$ cat config.mk
export PLATFORM = ihp-sg13g2
export DESIGN_NAME = pc_next_ctrl
export DESIGN_NICKNAME = d
export VERILOG_FILES = /design/src/rtl/pc_next_ctrl.sv
export SDC_FILE = /design/constraint.sdc
export NUM_CORES = 1
export LEC_CHECK = 0
export BUFFER_PORTS_ARGS = -buffer_cell sg13g2_buf_2
export CORE_AREA = 18 18 81 84
export CTS_CLUSTER_SIZE = 5
export DETAILED_ROUTE_END_ITERATION = 10
export DIE_AREA = 0 0 99 102
export GPL_ROUTABILITY_DRIVEN = 0
export GPL_TIMING_DRIVEN = 0
export PLACE_DENSITY_LB_ADDON = 0.2
export RECOVER_POWER = 50
export SLEW_MARGIN = 20
export SYNTH_ARGS = -nofsm -noshare
export SYNTH_HDL_FRONTEND = slang
export SYNTH_SLANG_ARGS = --single-unit
$ cat constraint.sdc
create_clock -name clock -period 2 [get_ports clock]
set_input_delay 0.3 -clock clock [delete_from_list [all_inputs] [get_ports clock]]
set_output_delay 0.3 -clock clock [all_outputs]
set_load 0.01 [all_outputs]
$ cat src/rtl/pc_next_ctrl.sv
// Next-PC selection and IF/ID flush/hold control for the fetch stage.
// Optional event counters are compiled in when PC_NEXT_STATS_EN is defined.
module pc_next_ctrl #(
    parameter int PC_WIDTH     = 10,
    parameter int PC_STEP      = 1,
    parameter int FLUSH_CYCLES = 1
) (
    input  logic                clock,
    input  logic                reset,
    input  logic [PC_WIDTH-1:0] pc_current,
    input  logic                jump,
    input  logic [PC_WIDTH-1:0] jump_target,
    input  logic                branch_taken,
    input  logic [PC_WIDTH-1:0] branch_target,
    input  logic                load_use_hazard,
    input  logic                halt_instr,
    output logic [PC_WIDTH-1:0] PC_new,
    output logic                PC_write,
    output logic                ifid_write,
    output logic                ifid_flush,
    output logic                halted
`ifdef PC_NEXT_STATS_EN
    ,
    output logic [15:0]         redirect_count,
    output logic [15:0]         stall_count
`endif
);

    localparam int CNT_W = (FLUSH_CYCLES < 1) ? 1 : $clog2(FLUSH_CYCLES + 1);
    localparam logic [CNT_W-1:0] FLUSH_RELOAD = CNT_W'(FLUSH_CYCLES - 1);

    typedef enum logic [1:0] {
        ST_RUN   = 2'd0,
        ST_FLUSH = 2'd1,
        ST_HALT  = 2'd2
    } state_t;

    state_t              state_q, state_d;
    logic [CNT_W-1:0]    flush_cnt_q, flush_cnt_d;

    logic                redirect_req;
    logic [PC_WIDTH-1:0] redirect_pc;
    logic [PC_WIDTH-1:0] pc_seq;
    logic                take_redirect;

    assign redirect_req = jump | branch_taken;
    assign redirect_pc  = jump ? jump_target : branch_target;
    // Natural truncation gives the modulo-2^PC_WIDTH wrap.
    assign pc_seq       = pc_current + PC_WIDTH'(PC_STEP);

    always_comb begin
        state_d       = state_q;
        flush_cnt_d   = flush_cnt_q;
        PC_new        = pc_current;
        PC_write      = 1'b0;
        ifid_write    = 1'b0;
        ifid_flush    = 1'b0;
        halted        = 1'b0;
        take_redirect = 1'b0;

        if (reset) begin
            state_d     = ST_RUN;
            flush_cnt_d = '0;
            PC_new      = '0;
            PC_write    = 1'b1;
            ifid_flush  = 1'b1;
        end else begin
            unique case (state_q)
                ST_RUN: begin
                    if (halt_instr) begin
                        ifid_flush = 1'b1;
                        state_d    = ST_HALT;
                    end else if (redirect_req) begin
                        take_redirect = 1'b1;
                    end else if (!load_use_hazard) begin
                        PC_new     = pc_seq;
                        PC_write   = 1'b1;
                        ifid_write = 1'b1;
                    end
                end
                ST_FLUSH: begin
                    // ID holds a bubble here, so halt and load-use are meaningless.
                    if (redirect_req) begin
                        take_redirect = 1'b1;
                    end else begin
                        PC_new     = pc_seq;
                        PC_write   = 1'b1;
                        ifid_write = 1'b1;
                        ifid_flush = 1'b1;
                        if (flush_cnt_q <= CNT_W'(1)) begin
                            state_d     = ST_RUN;
                            flush_cnt_d = '0;
                        end else begin
                            flush_cnt_d = flush_cnt_q - CNT_W'(1);
                        end
                    end
                end
                ST_HALT: begin
                    ifid_flush = 1'b1;
                    halted     = 1'b1;
                end
                default: begin
                    state_d     = ST_RUN;
                    flush_cnt_d = '0;
                end
            endcase

            if (take_redirect) begin
                PC_new     = redirect_pc;
                PC_write   = 1'b1;
                ifid_write = 1'b1;
                ifid_flush = 1'b1;
                if (FLUSH_CYCLES > 1) begin
                    state_d     = ST_FLUSH;
                    flush_cnt_d = FLUSH_RELOAD;
                end else begin
                    state_d     = ST_RUN;
                    flush_cnt_d = '0;
                end
            end
        end
    end

    always_ff @(posedge clock) begin
        if (reset) begin
            state_q     <= ST_RUN;
            flush_cnt_q <= '0;
        end else begin
            state_q     <= state_d;
            flush_cnt_q <= flush_cnt_d;
        end
    end

`ifdef PC_NEXT_STATS_EN
    logic        redirect_acc;
    logic        stall_acc;
    logic [15:0] redirect_count_q, redirect_count_d;
    logic [15:0] stall_count_q, stall_count_d;

    assign redirect_acc = !reset && redirect_req &&
                          ((state_q == ST_FLUSH) || (state_q == ST_RUN && !halt_instr));
    assign stall_acc    = !reset && (state_q == ST_RUN) && !halt_instr &&
                          !redirect_req && load_use_hazard;

    always_comb begin
        redirect_count_d = redirect_count_q;
        stall_count_d    = stall_count_q;
        if (redirect_acc && redirect_count_q != 16'hFFFF) begin
            redirect_count_d = redirect_count_q + 16'd1;
        end
        if (stall_acc && stall_count_q != 16'hFFFF) begin
            stall_count_d = stall_count_q + 16'd1;
        end
    end

    always_ff @(posedge clock) begin
        if (reset) begin
            redirect_count_q <= '0;
            stall_count_q    <= '0;
        end else begin
            redirect_count_q <= redirect_count_d;
            stall_count_q    <= stall_count_d;
        end
    end

    assign redirect_count = redirect_count_q;
    assign stall_count    = stall_count_q;
`endif

endmodule

==> reports/qor.txt, run 1 <==
Largest net degree at the start of global routing: 9
Logic power comb: 0.104 mW
Antenna-violating nets left: 0
Crit Path Class: in2out
Final Non-Filler Cells: 134
Worst Tran Pin Value: 0.286 ns
Metal3 Wirelength: 1.43 mm
Arrival @ worst endpoint: 1.49 ns
Number of flip-flops under the largest register name: 1
Layout area overhead: 45.2%
Crit path time final: 1.79 ns
Worst reg2reg path depth: 3
F_max: 560 MHz
RSZ-0062 raised after global routing: no
Core area: 4010 um2
Hold buffer count at CTS: 0
DRC: 0
Yosys top cell area share: 10.9%
Max-fanout violation count: 0
Critical Path RT: 1.70 ns
Final Skew: 0 ns
#FFs+latches synth: 1
Worst R2R Setup Slack: 1.34 ns
Initial DRC count: 64
Synthesized area: 996 um2
Gate power share: 78.0%
Avg Cell Area, Syn: 12.3 um2
Final Max Tran Viols: 0
Post-synthesis sequential area ratio: 4.92%
Multi-input gate area: 856 um2
Peak VDD IR: 0.949 mV
Skew-Pair Late Insertion Delay: 0 ns
Largest Register: state_q
FF+latch area: 49.0 um2
Post-route total power: 0.133 mW
HPWL Detailed: 3.10 mm
PwrDens: 91.9 nW/um2
Fraction of layout cells with a size suffix above 1: 36.6%
Global route total overflow: 0
Top_reg_cell synth: dfrbpq_1
Metal4 WL: 0 um
Worst setup margin: 0.215 ns
Switch Pwr: 0.0502 mW
Synth unique cells: 27
Chip width: 99 um
Critical path peak fanout: 8
Overall Global Routing Usage: 4.51%
Drt pass-1 iters: 3
Area leader, netlist: nor4_2
Critical path launch point type: input port
# IOs: 50
Die Y: 102 um
Final WL: 3.45 mm
Final nets: 172
Cell with the most instances after synthesis: a21oi_1
DIE AREA: 10,100 um2
Post-Route Utilization: 36.1%
Pre-CTS WS: 0.214 ns
Layout filler cell count: 298
Lkg Pwr: 163 nW
Post-synth net total: 117
Ant diodes: 0
Worst-path clk slew: 0 ns
Pwr top: combinational logic
Fin crit share: 89.3%
WL/cell: 25.7 um
# rows: 17
Status: finished, final reports clean
Post-Synthesis Cells: 81
Endpoints failing hold: 0
Antenna violations before repair: 0
Placed Instances: 134
Post-CTS Setup Bufs: 0
Seq pwr share: 21.8%
Relative slew slack: 88.6%
Commonest cells in the netlist: 11 x a21oi_1, 8 x nor2_1, 6 x a21o_1
I/O Buffers: 48
Routed length on Metal2: 2.02 mm
Int Pwr: 0.0825 mW
CP Capture Type: output port
WHS Path Cells: 3
Total Neg Setup Slack: 0 ns
Synth top area cells: nor4_2 11%, a21oi_1 10%, a21o_1 7.7%
Initial core utilization: 24.8%
PostCTS Resize Cnt: 0
Syn. warnings: 1
Num tapcells: 0
Worst min path class: reg2reg
Number of global-route vias before repair: 770
Switching fraction of total power: 37.8%
First-pass GRT wire length: 5.13 mm
Largest registers: state_q x1
Setup-failing EPs final: 0
Total number of vias: 700
Vias per inst: 5.22
Max cap viols: 0
Seq pwr: 0.0290 mW
==> worst max-delay path, cell delays in order <==
cell	delay (ns)
buf_8	0.05
buf_1	0.15
or2_1	0.11
buf_1	0.13
nand2_1	0.18
buf_1	0.13
buf_1	0.15
nor2_1	0.13
nor4_2	0.05
buf_2	0.10
==> power groups by stage <==
stage               sequential (mW)  clock [mW]  combinational, mW
floorplan                    0.0289           0             0.0529
global placement             0.0290           0              0.101
global route                 0.0291           0              0.114
CTS                          0.0290           0              0.106
detailed placement           0.0290           0              0.106
==> per-stage QoR <==
stage	hold WS [ns]	instance area, um2
final	0.528	1450
after global placement	0.454	1430
after detailed placement	0.541	1470
after floorplan	0.388	996
after global routing	0.580	1450
after CTS	0.539	1470
==> logic make-up (layout without fill, tap and decap cells) <==
group                  count (synthesis)  in the layout  share of synthesized area, %
flip-flops                             1              1                          4.92
AND/OR/NAND/NOR                       39             39                          45.7
other                                  1              1                         0.729
AO/OA/AOI/OAI                         23             23                          25.3
buffers and inverters                  7             60                          7.29
multiplexers                           4              4                          7.29
XOR/XNOR                               6              6                          8.74
==> layout by cell type (no fill, tap or decap) <==
cell type / n
o21ai_1: 2
or2_1: 2
buf_4: 1
and2_1: 1
inv_1: 1
and4_1: 4
nor3_2: 1
and3_1: 2
nand2b_1: 3
a21o_1: 6
a21oi_1: 11
nand3b_1: 3
mux2_1: 4
buf_2: 42
xnor2_1: 5
nor4_1: 2
xor2_1: 1
nor2b_1: 5
nand4_1: 1
tiehi: 1
buf_8: 1
a221oi_1: 4
or4_1: 1
nor2_1: 8
dfrbpq_1: 1
buf_1: 15
nand2_1: 2
nor4_2: 4
==> cell type report <==
cell class	count	area share, %
buffer	6	4.64
tie	1	0.502
timing repair buffer	53	31.9
multi-input combinational	72	59.2
inverter	1	0.376
sequential	1	3.39
==> per-layer routing <==
metal	up-vias	share of wire [%]	GRT usage, %
Metal1	407	-	-
Metal2	293	58	12.0
Metal3	0	42	6.54
Metal4	0	0	0
Metal5	-	0	0
==> path summary, 6_finish.rpt <==
check	startpoint	endpoint
max	jump	PC_new[8]
min reg2reg	state_q[1]$_SDFFE_PP0P_	state_q[1]$_SDFFE_PP0P_
min	state_q[1]$_SDFFE_PP0P_	state_q[1]$_SDFFE_PP0P_
max reg2reg	state_q[1]$_SDFFE_PP0P_	state_q[1]$_SDFFE_PP0P_
Note: power is estimated with default switching activity, not from simulation.
==> run 2, diff against run 1 <==
--- a/config.mk
+++ b/config.mk
@@ -5,11 +5,12 @@
 export SDC_FILE = /design/constraint.sdc
 export NUM_CORES = 1
 export LEC_CHECK = 0
+export ABC_AREA = 1
 export BUFFER_PORTS_ARGS = -buffer_cell sg13g2_buf_2
-export CORE_AREA = 18 18 81 84
+export CORE_AREA = 20 20 83 86
 export CTS_CLUSTER_SIZE = 5
 export DETAILED_ROUTE_END_ITERATION = 10
-export DIE_AREA = 0 0 99 102
+export DIE_AREA = 0 0 103 106
 export GPL_ROUTABILITY_DRIVEN = 0
 export GPL_TIMING_DRIVEN = 0
 export PLACE_DENSITY_LB_ADDON = 0.2
==> constraint.sdc (replaced) <==
create_clock -name clock -period 2.2 [get_ports clock]
set_input_delay 0.33 -clock clock [delete_from_list [all_inputs] [get_ports clock]]
set_output_delay 0.33 -clock clock [all_outputs]
set_load 0.01 [all_outputs]
==> run 2 against run 1 <==
Sequential share of layout area up 0.22 points; cell count up 6.7%; synthesized area down 8.6%; worst setup slack better by 0.066 ns; total power down 15%; cell area down 6.0%; via count down 3.3%; die area up 8.1%; critical path type unchanged; largest power group unchanged.
==> reports/qor.txt, run 2 <==
Gate power share: 76.6% (-1.4 points)
# IOs: 50 (unchanged)
Critical Path Max Stage Delay: 0.22 ns (+0.04 ns)
# rows: 16 (-1)
Syn. warnings: 1 (unchanged)
DIE AREA: 10,900 um2 (+8.1%)
Slowest CP cell: nor2_1
Critical Path RT: 1.87 ns (+0.17 ns)
Final WL: 3.06 mm (-11%)
Max-fanout violation count: 0 (unchanged)
CP Capture Type: output port
Int Pwr: 0.0725 mW (-12%)
Cell with the most instances after synthesis: a21oi_1
Antenna-violating nets left: 0 (unchanged)
Setup-failing EPs final: 0 (unchanged)
Largest Register: state_q
Peak VDD IR: 0.434 mV (-54%)
Overall Global Routing Usage: 3.79% (-0.72 points)
Fin crit share: 87.3%
Max cap viols: 0 (unchanged)
Post-Route Utilization: 36.0% (-0.054 points)
Critical path launch point type: input port
Die Y: 106 um (+3.9%)
Antenna violations before repair: 0 (unchanged)
Largest net degree at the start of global routing: 9 (unchanged)
Crit Path Class: in2out
Largest registers: state_q x1
Worst min path class: reg2reg
First-pass GRT wire length: 4.64 mm (-9.7%)
WL/cell: 21.4 um (-17%)
Vias per inst: 4.73 (-9.4%)
PwrDens: 83.5 nW/um2 (-9.2%)
Post-synthesis sequential area ratio: 5.38% (+0.46 points)
Post-Synthesis Cells: 91 (+12%)
Skew-Pair Late Insertion Delay: 0 ns (unchanged)
Seq pwr share: 23.2% (+1.4 points)
HPWL Detailed: 2.84 mm (-8.5%)
Top cell by count, worst path: buf_1
Crit path time final: 1.92 ns
Most common cell after layout, fill and taps aside: buf_2
Leading cell types in the layout, fill and taps excluded: 44 x buf_2, 19 x a21oi_1, 11 x nand2_1, 11 x buf_1
Buf+Inv Stages, Crit Path: 6 (unchanged)
Final nets: 181 (+5.2%)
Relative slew slack: 90.7% (+2.1 points)
Layout area overhead: 49.2%
Routed length on Metal2: 1.63 mm (-19%)
Yosys top cell area share: 18.9% (+8.0 points)
Area leader, netlist: a21oi_1
Synthesized area: 911 um2 (-8.6%)
Total number of vias: 677 (-3.3%)
Total Neg Setup Slack: 0 ns (unchanged)
Hold buffer count at CTS: 0 (unchanged)
Critical path peak fanout: 8 (unchanged)
Final Max Tran Viols: 0 (unchanged)
PostCTS Resize Cnt: 0 (unchanged)
Initial DRC count: 15 (-77%)
Logic power comb: 0.0869 mW (-16%)
Ant diodes: 0 (unchanged)
Lkg Pwr: 151 nW (-7.2%)
RSZ-0062 raised after global routing: no
Synth unique cells: 22 (-19%)
Arrival @ worst endpoint: 1.59 ns (+0.10 ns)
Top cell family by delay on the critical path: buffers and inverters
#FFs+latches synth: 1 (unchanged)
Critical path cell sequence: buf_8 -> buf_1 -> nor2_1 -> nor2_1 -> inv_1 -> buf_1 -> buf_1 -> nand2_1 -> a21oi_1 -> buf_2
Num tapcells: 0 (unchanged)
Switch Pwr: 0.0407 mW (-19%)
Top_reg_cell synth: dfrbpq_1
Pwr top: combinational logic
Post-CTS Setup Bufs: 0 (unchanged)
Fraction of layout cells with a size suffix above 1: 34.3% (-2.3 points)
Seq pwr: 0.0264 mW (-9.0%)
Commonest cells in the netlist: 19 x a21oi_1, 11 x nand2_1, 9 x inv_1, 9 x nor2b_1, 5 x xnor2_1
Number of flip-flops under the largest register name: 1 (unchanged)
Metal3 Wirelength: 1.43 mm (about the same)
Number of global-route vias before repair: 772 (+0.26%)
I/O Buffers: 48 (unchanged)
F_max: 521 MHz
Endpoints failing hold: 0 (unchanged)
Switching fraction of total power: 35.9% (-1.9 points)
Chip width: 103 um (+4.0%)
Worst Tran Pin Value: 0.233 ns (-0.0532 ns)
Synth top area cells: a21oi_1 19%, nor2b_1 9.0%, nand2_1 8.8%
Core area: 3770 um2 (-5.9%)
Global route total overflow: 0 (unchanged)
DRC: 0 (unchanged)
Worst-path clk slew: 0 ns (unchanged)
Avg Cell Area, Syn: 10.0 um2 (-19%)
Post-synth net total: 127 (+8.5%)
Initial core utilization: 24.1% (-0.71 points)
Drt pass-1 iters: 4 (+1)
Metal4 WL: 0 um (unchanged)
Status: finished, final reports clean
Final Skew: 0 ns (unchanged)
[run 2: worst paths after layout]
check	startpoint	end	slack, ns	cells after the start
setup / recovery	jump	PC_new[4]	0.28	10
hold / removal	state_q[1]$_SDFFE_PP0P_	state_q[1]$_SDFFE_PP0P_	0.35	2
setup reg to reg	state_q[1]$_SDFFE_PP0P_	state_q[1]$_SDFFE_PP0P_	1.76	2
hold reg to reg	state_q[1]$_SDFFE_PP0P_	state_q[1]$_SDFFE_PP0P_	0.35	2
[run 2: metal layers]
| layer | track usage (%) | vias up | share of wire (%) |
|---|---|---|---|
| Metal4 | 0 | 0 | 0 |
| Metal2 | 9.33 | 275 | 53 |
| Metal5 | 0 | - | 0 |
| Metal1 | - | 402 | - |
| Metal3 | 6.25 | 0 | 47 |
[run 2: cell type report]
type	instances	area [um2]
fill	290	2410
multi-input combinational	76	751
buffer	4	45.4
sequential	1	49.0
tie	1	7.26
inverter	9	49.0
timing repair buffer	52	457
[run 2: worst min-delay path, delay by kind of cell (launching register included)]
family,cells,cell delay [ns]
flops,1,0.17
simple gates,2,0.11
[run 2: cells by family after synthesis]
group / synth area share (%)
other cells: 0.797
compound gates: 28.5
mux: 5.98
flops: 5.38
simple gates: 37.6
buf+inv: 10.6
xor+xnor: 11.2
[run 2: power by group through the flow]
stage / Sequential [mW] / Clock (mW) / Combinational, mW
floorplan: 0.0263 / 0 / 0.0455
global placement: 0.0263 / 0 / 0.0868
detailed placement: 0.0264 / 0 / 0.0900
CTS: 0.0264 / 0 / 0.0902
global route: 0.0264 / 0 / 0.0968
[run 2: stage by stage]
| step | setup slack [ns] | hold slack (ns) | power [mW] | instances | area, um2 |
|---|---|---|---|---|---|
| 5_1_grt | 0.116 | 0.379 | 0.123 | 143 | 1360 |
| 4_1_cts | 0.266 | 0.361 | 0.117 | 143 | 1380 |
| 2_1_floorplan | 0.786 | 0.323 | 0.0718 | 91 | 911 |
| 3_3_place_gp | 0.551 | 0.345 | 0.113 | 139 | 1350 |
| 6_report | 0.280 | 0.353 | 0.113 | 143 | 1360 |
| 3_5_place_dp | 0.265 | 0.361 | 0.116 | 143 | 1380 |
==> run 3, diff against run 2 <==
==> constraint.sdc (replaced) <==
create_clock -name clock -period 2.2 [get_ports clock]
set_input_delay 0.33 -clock clock [delete_from_list [all_inputs] [get_ports clock]]
set_output_delay 0.33 -clock clock [all_outputs]
set_load 0.05 [all_outputs]
==> run 3 against run 2 <==
Register-to-register slack barely moved; via count rose by 0.89%; clock skew did not move; critical path type unchanged; maximum frequency fell by 1.5%.
==> reports/qor.txt, run 3 (same netlist as run 2, synthesis figures left out) <==
Status: finished, final reports clean
Global route total overflow: 0 (unchanged)
Hold buffer count at CTS: 0 (unchanged)
Ant diodes: 0 (unchanged)
Most common cell after layout, fill and taps aside: buf_2
Final Skew: 0 ns (unchanged)
Final Non-Filler Cells: 143 (unchanged)
Worst reg2reg path depth: 2 (unchanged)
Total Neg Setup Slack: 0 ns (unchanged)
Switching fraction of total power: 47.5% (+12 points)
Lkg Pwr: 151 nW (about the same)
Total number of vias: 683 (+0.89%)
Int Pwr: 0.0730 mW (+0.66%)
PostCTS Resize Cnt: 0 (unchanged)
Worst R2R Setup Slack: 1.76 ns (about the same)
RSZ-0062 raised after global routing: no
Critical path peak fanout: 8 (unchanged)
Largest Register: state_q
Largest net degree at the start of global routing: 9 (unchanged)
Leading cell types in the layout, fill and taps excluded: 43 x buf_2, 19 x a21oi_1, 12 x buf_1, 11 x nand2_1
# rows: 16 (unchanged)
Final nets: 181 (unchanged)
Pwr top: combinational logic
F_max: 513 MHz (-1.5%)
Antenna violations before repair: 0 (unchanged)
Layout area overhead: 49.4%
Endpoints failing hold: 0 (unchanged)
Relative slew slack: 90.6% (-0.096 points)
Critical path launch point type: input port
Placed Instances: 143 (unchanged)
Post-CTS Setup Bufs: 0 (unchanged)
Number of global-route vias before repair: 772 (unchanged)
Drt pass-1 iters: 4 (unchanged)
Switch Pwr: 0.0662 mW (+63%)
I/O Buffers: 48 (unchanged)
Peak VDD IR: 0.571 mV (+32%)
WL/cell: 21.5 um (+0.42%)
DRC: 0 (unchanged)
Crit path time final: 1.95 ns (+0.0299 ns)
Gate power share: 81.0% (+4.4 points)
Final WL: 3.07 mm (+0.42%)
WHS Path Cells: 2 (unchanged)
Final Max Tran Viols: 0 (unchanged)
Max-fanout violation count: 0 (unchanged)
Logic power comb: 0.113 mW (+30%)
Seq pwr share: 18.9% (-4.3 points)
Initial core utilization: 24.1% (unchanged)
Antenna-violating nets left: 0 (unchanged)
Fraction of layout cells with a size suffix above 1: 34.3% (unchanged)
Number of flip-flops under the largest register name: 1 (unchanged)
Largest registers: state_q x1
RR Startpoint: state_q[1]$_SDFFE_PP0P_
Critical Path Source: jump
Seq pwr: 0.0264 mW (about the same)
Post-DP Area: 1380 um2 (unchanged)
Die Y: 106 um (unchanged)
DIE AREA: 10,900 um2 (unchanged)
Non-Filler Cell Area, Final: 1360 um2 (+0.13%)
# IOs: 50 (unchanged)
WHS: 0.354 ns (+0.000367 ns)
Worst Setup EP: PC_new[4]
Skew-Pair Late Insertion Delay: 0 ns (unchanged)
First-pass GRT wire length: 4.64 mm (unchanged)
Vias per inst: 4.78 (+0.89%)
Chip width: 103 um (unchanged)
Critical Path RT: 1.87 ns (about the same)
Worst-path clk slew: 0 ns (unchanged)
Worst Tran Pin Value: 0.235 ns (+0.00240 ns)
Layout filler cell count: 290 (unchanged)
Max cap viols: 0 (unchanged)
FF-to-FF End: state_q[1]$_SDFFE_PP0P_
PwrDens: 102 nW/um2 (+23%)
CP Capture Type: output port
Core area: 3770 um2 (unchanged)
Arrival @ worst endpoint: 1.62 ns (+0.03 ns)
Num tapcells: 0 (unchanged)
Setup-failing EPs final: 0 (unchanged)
Overall Global Routing Usage: 3.79% (unchanged)
Initial DRC count: 15 (unchanged)
Worst min path class: reg2reg
HPWL Detailed: 2.84 mm (unchanged)
Crit Path Class: in2out
Fin crit share: 88.6% (+1.4 points)
-- run 3: metal layers --
| metal | routed length, um | global-route usage (%) | share of wire (%) | vias to the layer above |
|---|---|---|---|---|
| Metal3 | 1420 | 6.25 | 46 | 0 |
| Metal1 | - | - | - | 402 |
| Metal5 | 0 | 0 | 0 | - |
| Metal2 | 1660 | 9.33 | 54 | 281 |
| Metal4 | 0 | 0 | 0 | 0 |
-- run 3: layout make-up --
cell class	count	area, um2	area share [%]
Buffer	4	47.2	3.47
Inverter	9	49.0	3.60
Multi-Input combinational cell	76	755	55.5
Sequential cell	1	49.0	3.60
Tie cell	1	7.26	0.533
Timing Repair Buffer	52	454	33.3
-- run 3: worst min path at each step --
stage | from | end
after global placement | state_q[1]$_SDFFE_PP0P_ | state_q[1]$_SDFFE_PP0P_
after detailed placement | state_q[1]$_SDFFE_PP0P_ | state_q[1]$_SDFFE_PP0P_
after global routing | state_q[1]$_SDFFE_PP0P_ | state_q[1]$_SDFFE_PP0P_
after CTS | state_q[1]$_SDFFE_PP0P_ | state_q[1]$_SDFFE_PP0P_
after floorplan | state_q[1]$_SDFFE_PP0P_ | state_q[1]$_SDFFE_PP0P_
final | state_q[1]$_SDFFE_PP0P_ | state_q[1]$_SDFFE_PP0P_
-- run 3: power by group through the flow --
stage          sequential [mW]  clock [mW]  combinational (mW)
3_3_place_gp            0.0263           0               0.113
4_1_cts                 0.0264           0               0.116
3_5_place_dp            0.0264           0               0.116
2_1_floorplan           0.0263           0              0.0711
5_1_grt                 0.0264           0               0.123
-- run 3: through the flow --
step           setup slack, ns  util (%)  power [mW]
2_1_floorplan            0.562         -      0.0974
3_5_place_dp             0.212      36.4       0.142
6_report                 0.250      36.1       0.139
5_1_grt                  0.112      36.1       0.149
3_3_place_gp             0.498      35.7       0.139
4_1_cts                  0.213      36.4       0.143
-- run 3: worst max-delay path, stage by stage --
cell and delay [ns]:
buf_8 0.05, buf_1 0.19, nor2_2 0.10, nor2_1 0.21, inv_1 0.20, buf_2 0.12
buf_1 0.14, nand2_1 0.07, a21oi_1 0.06, buf_2 0.14
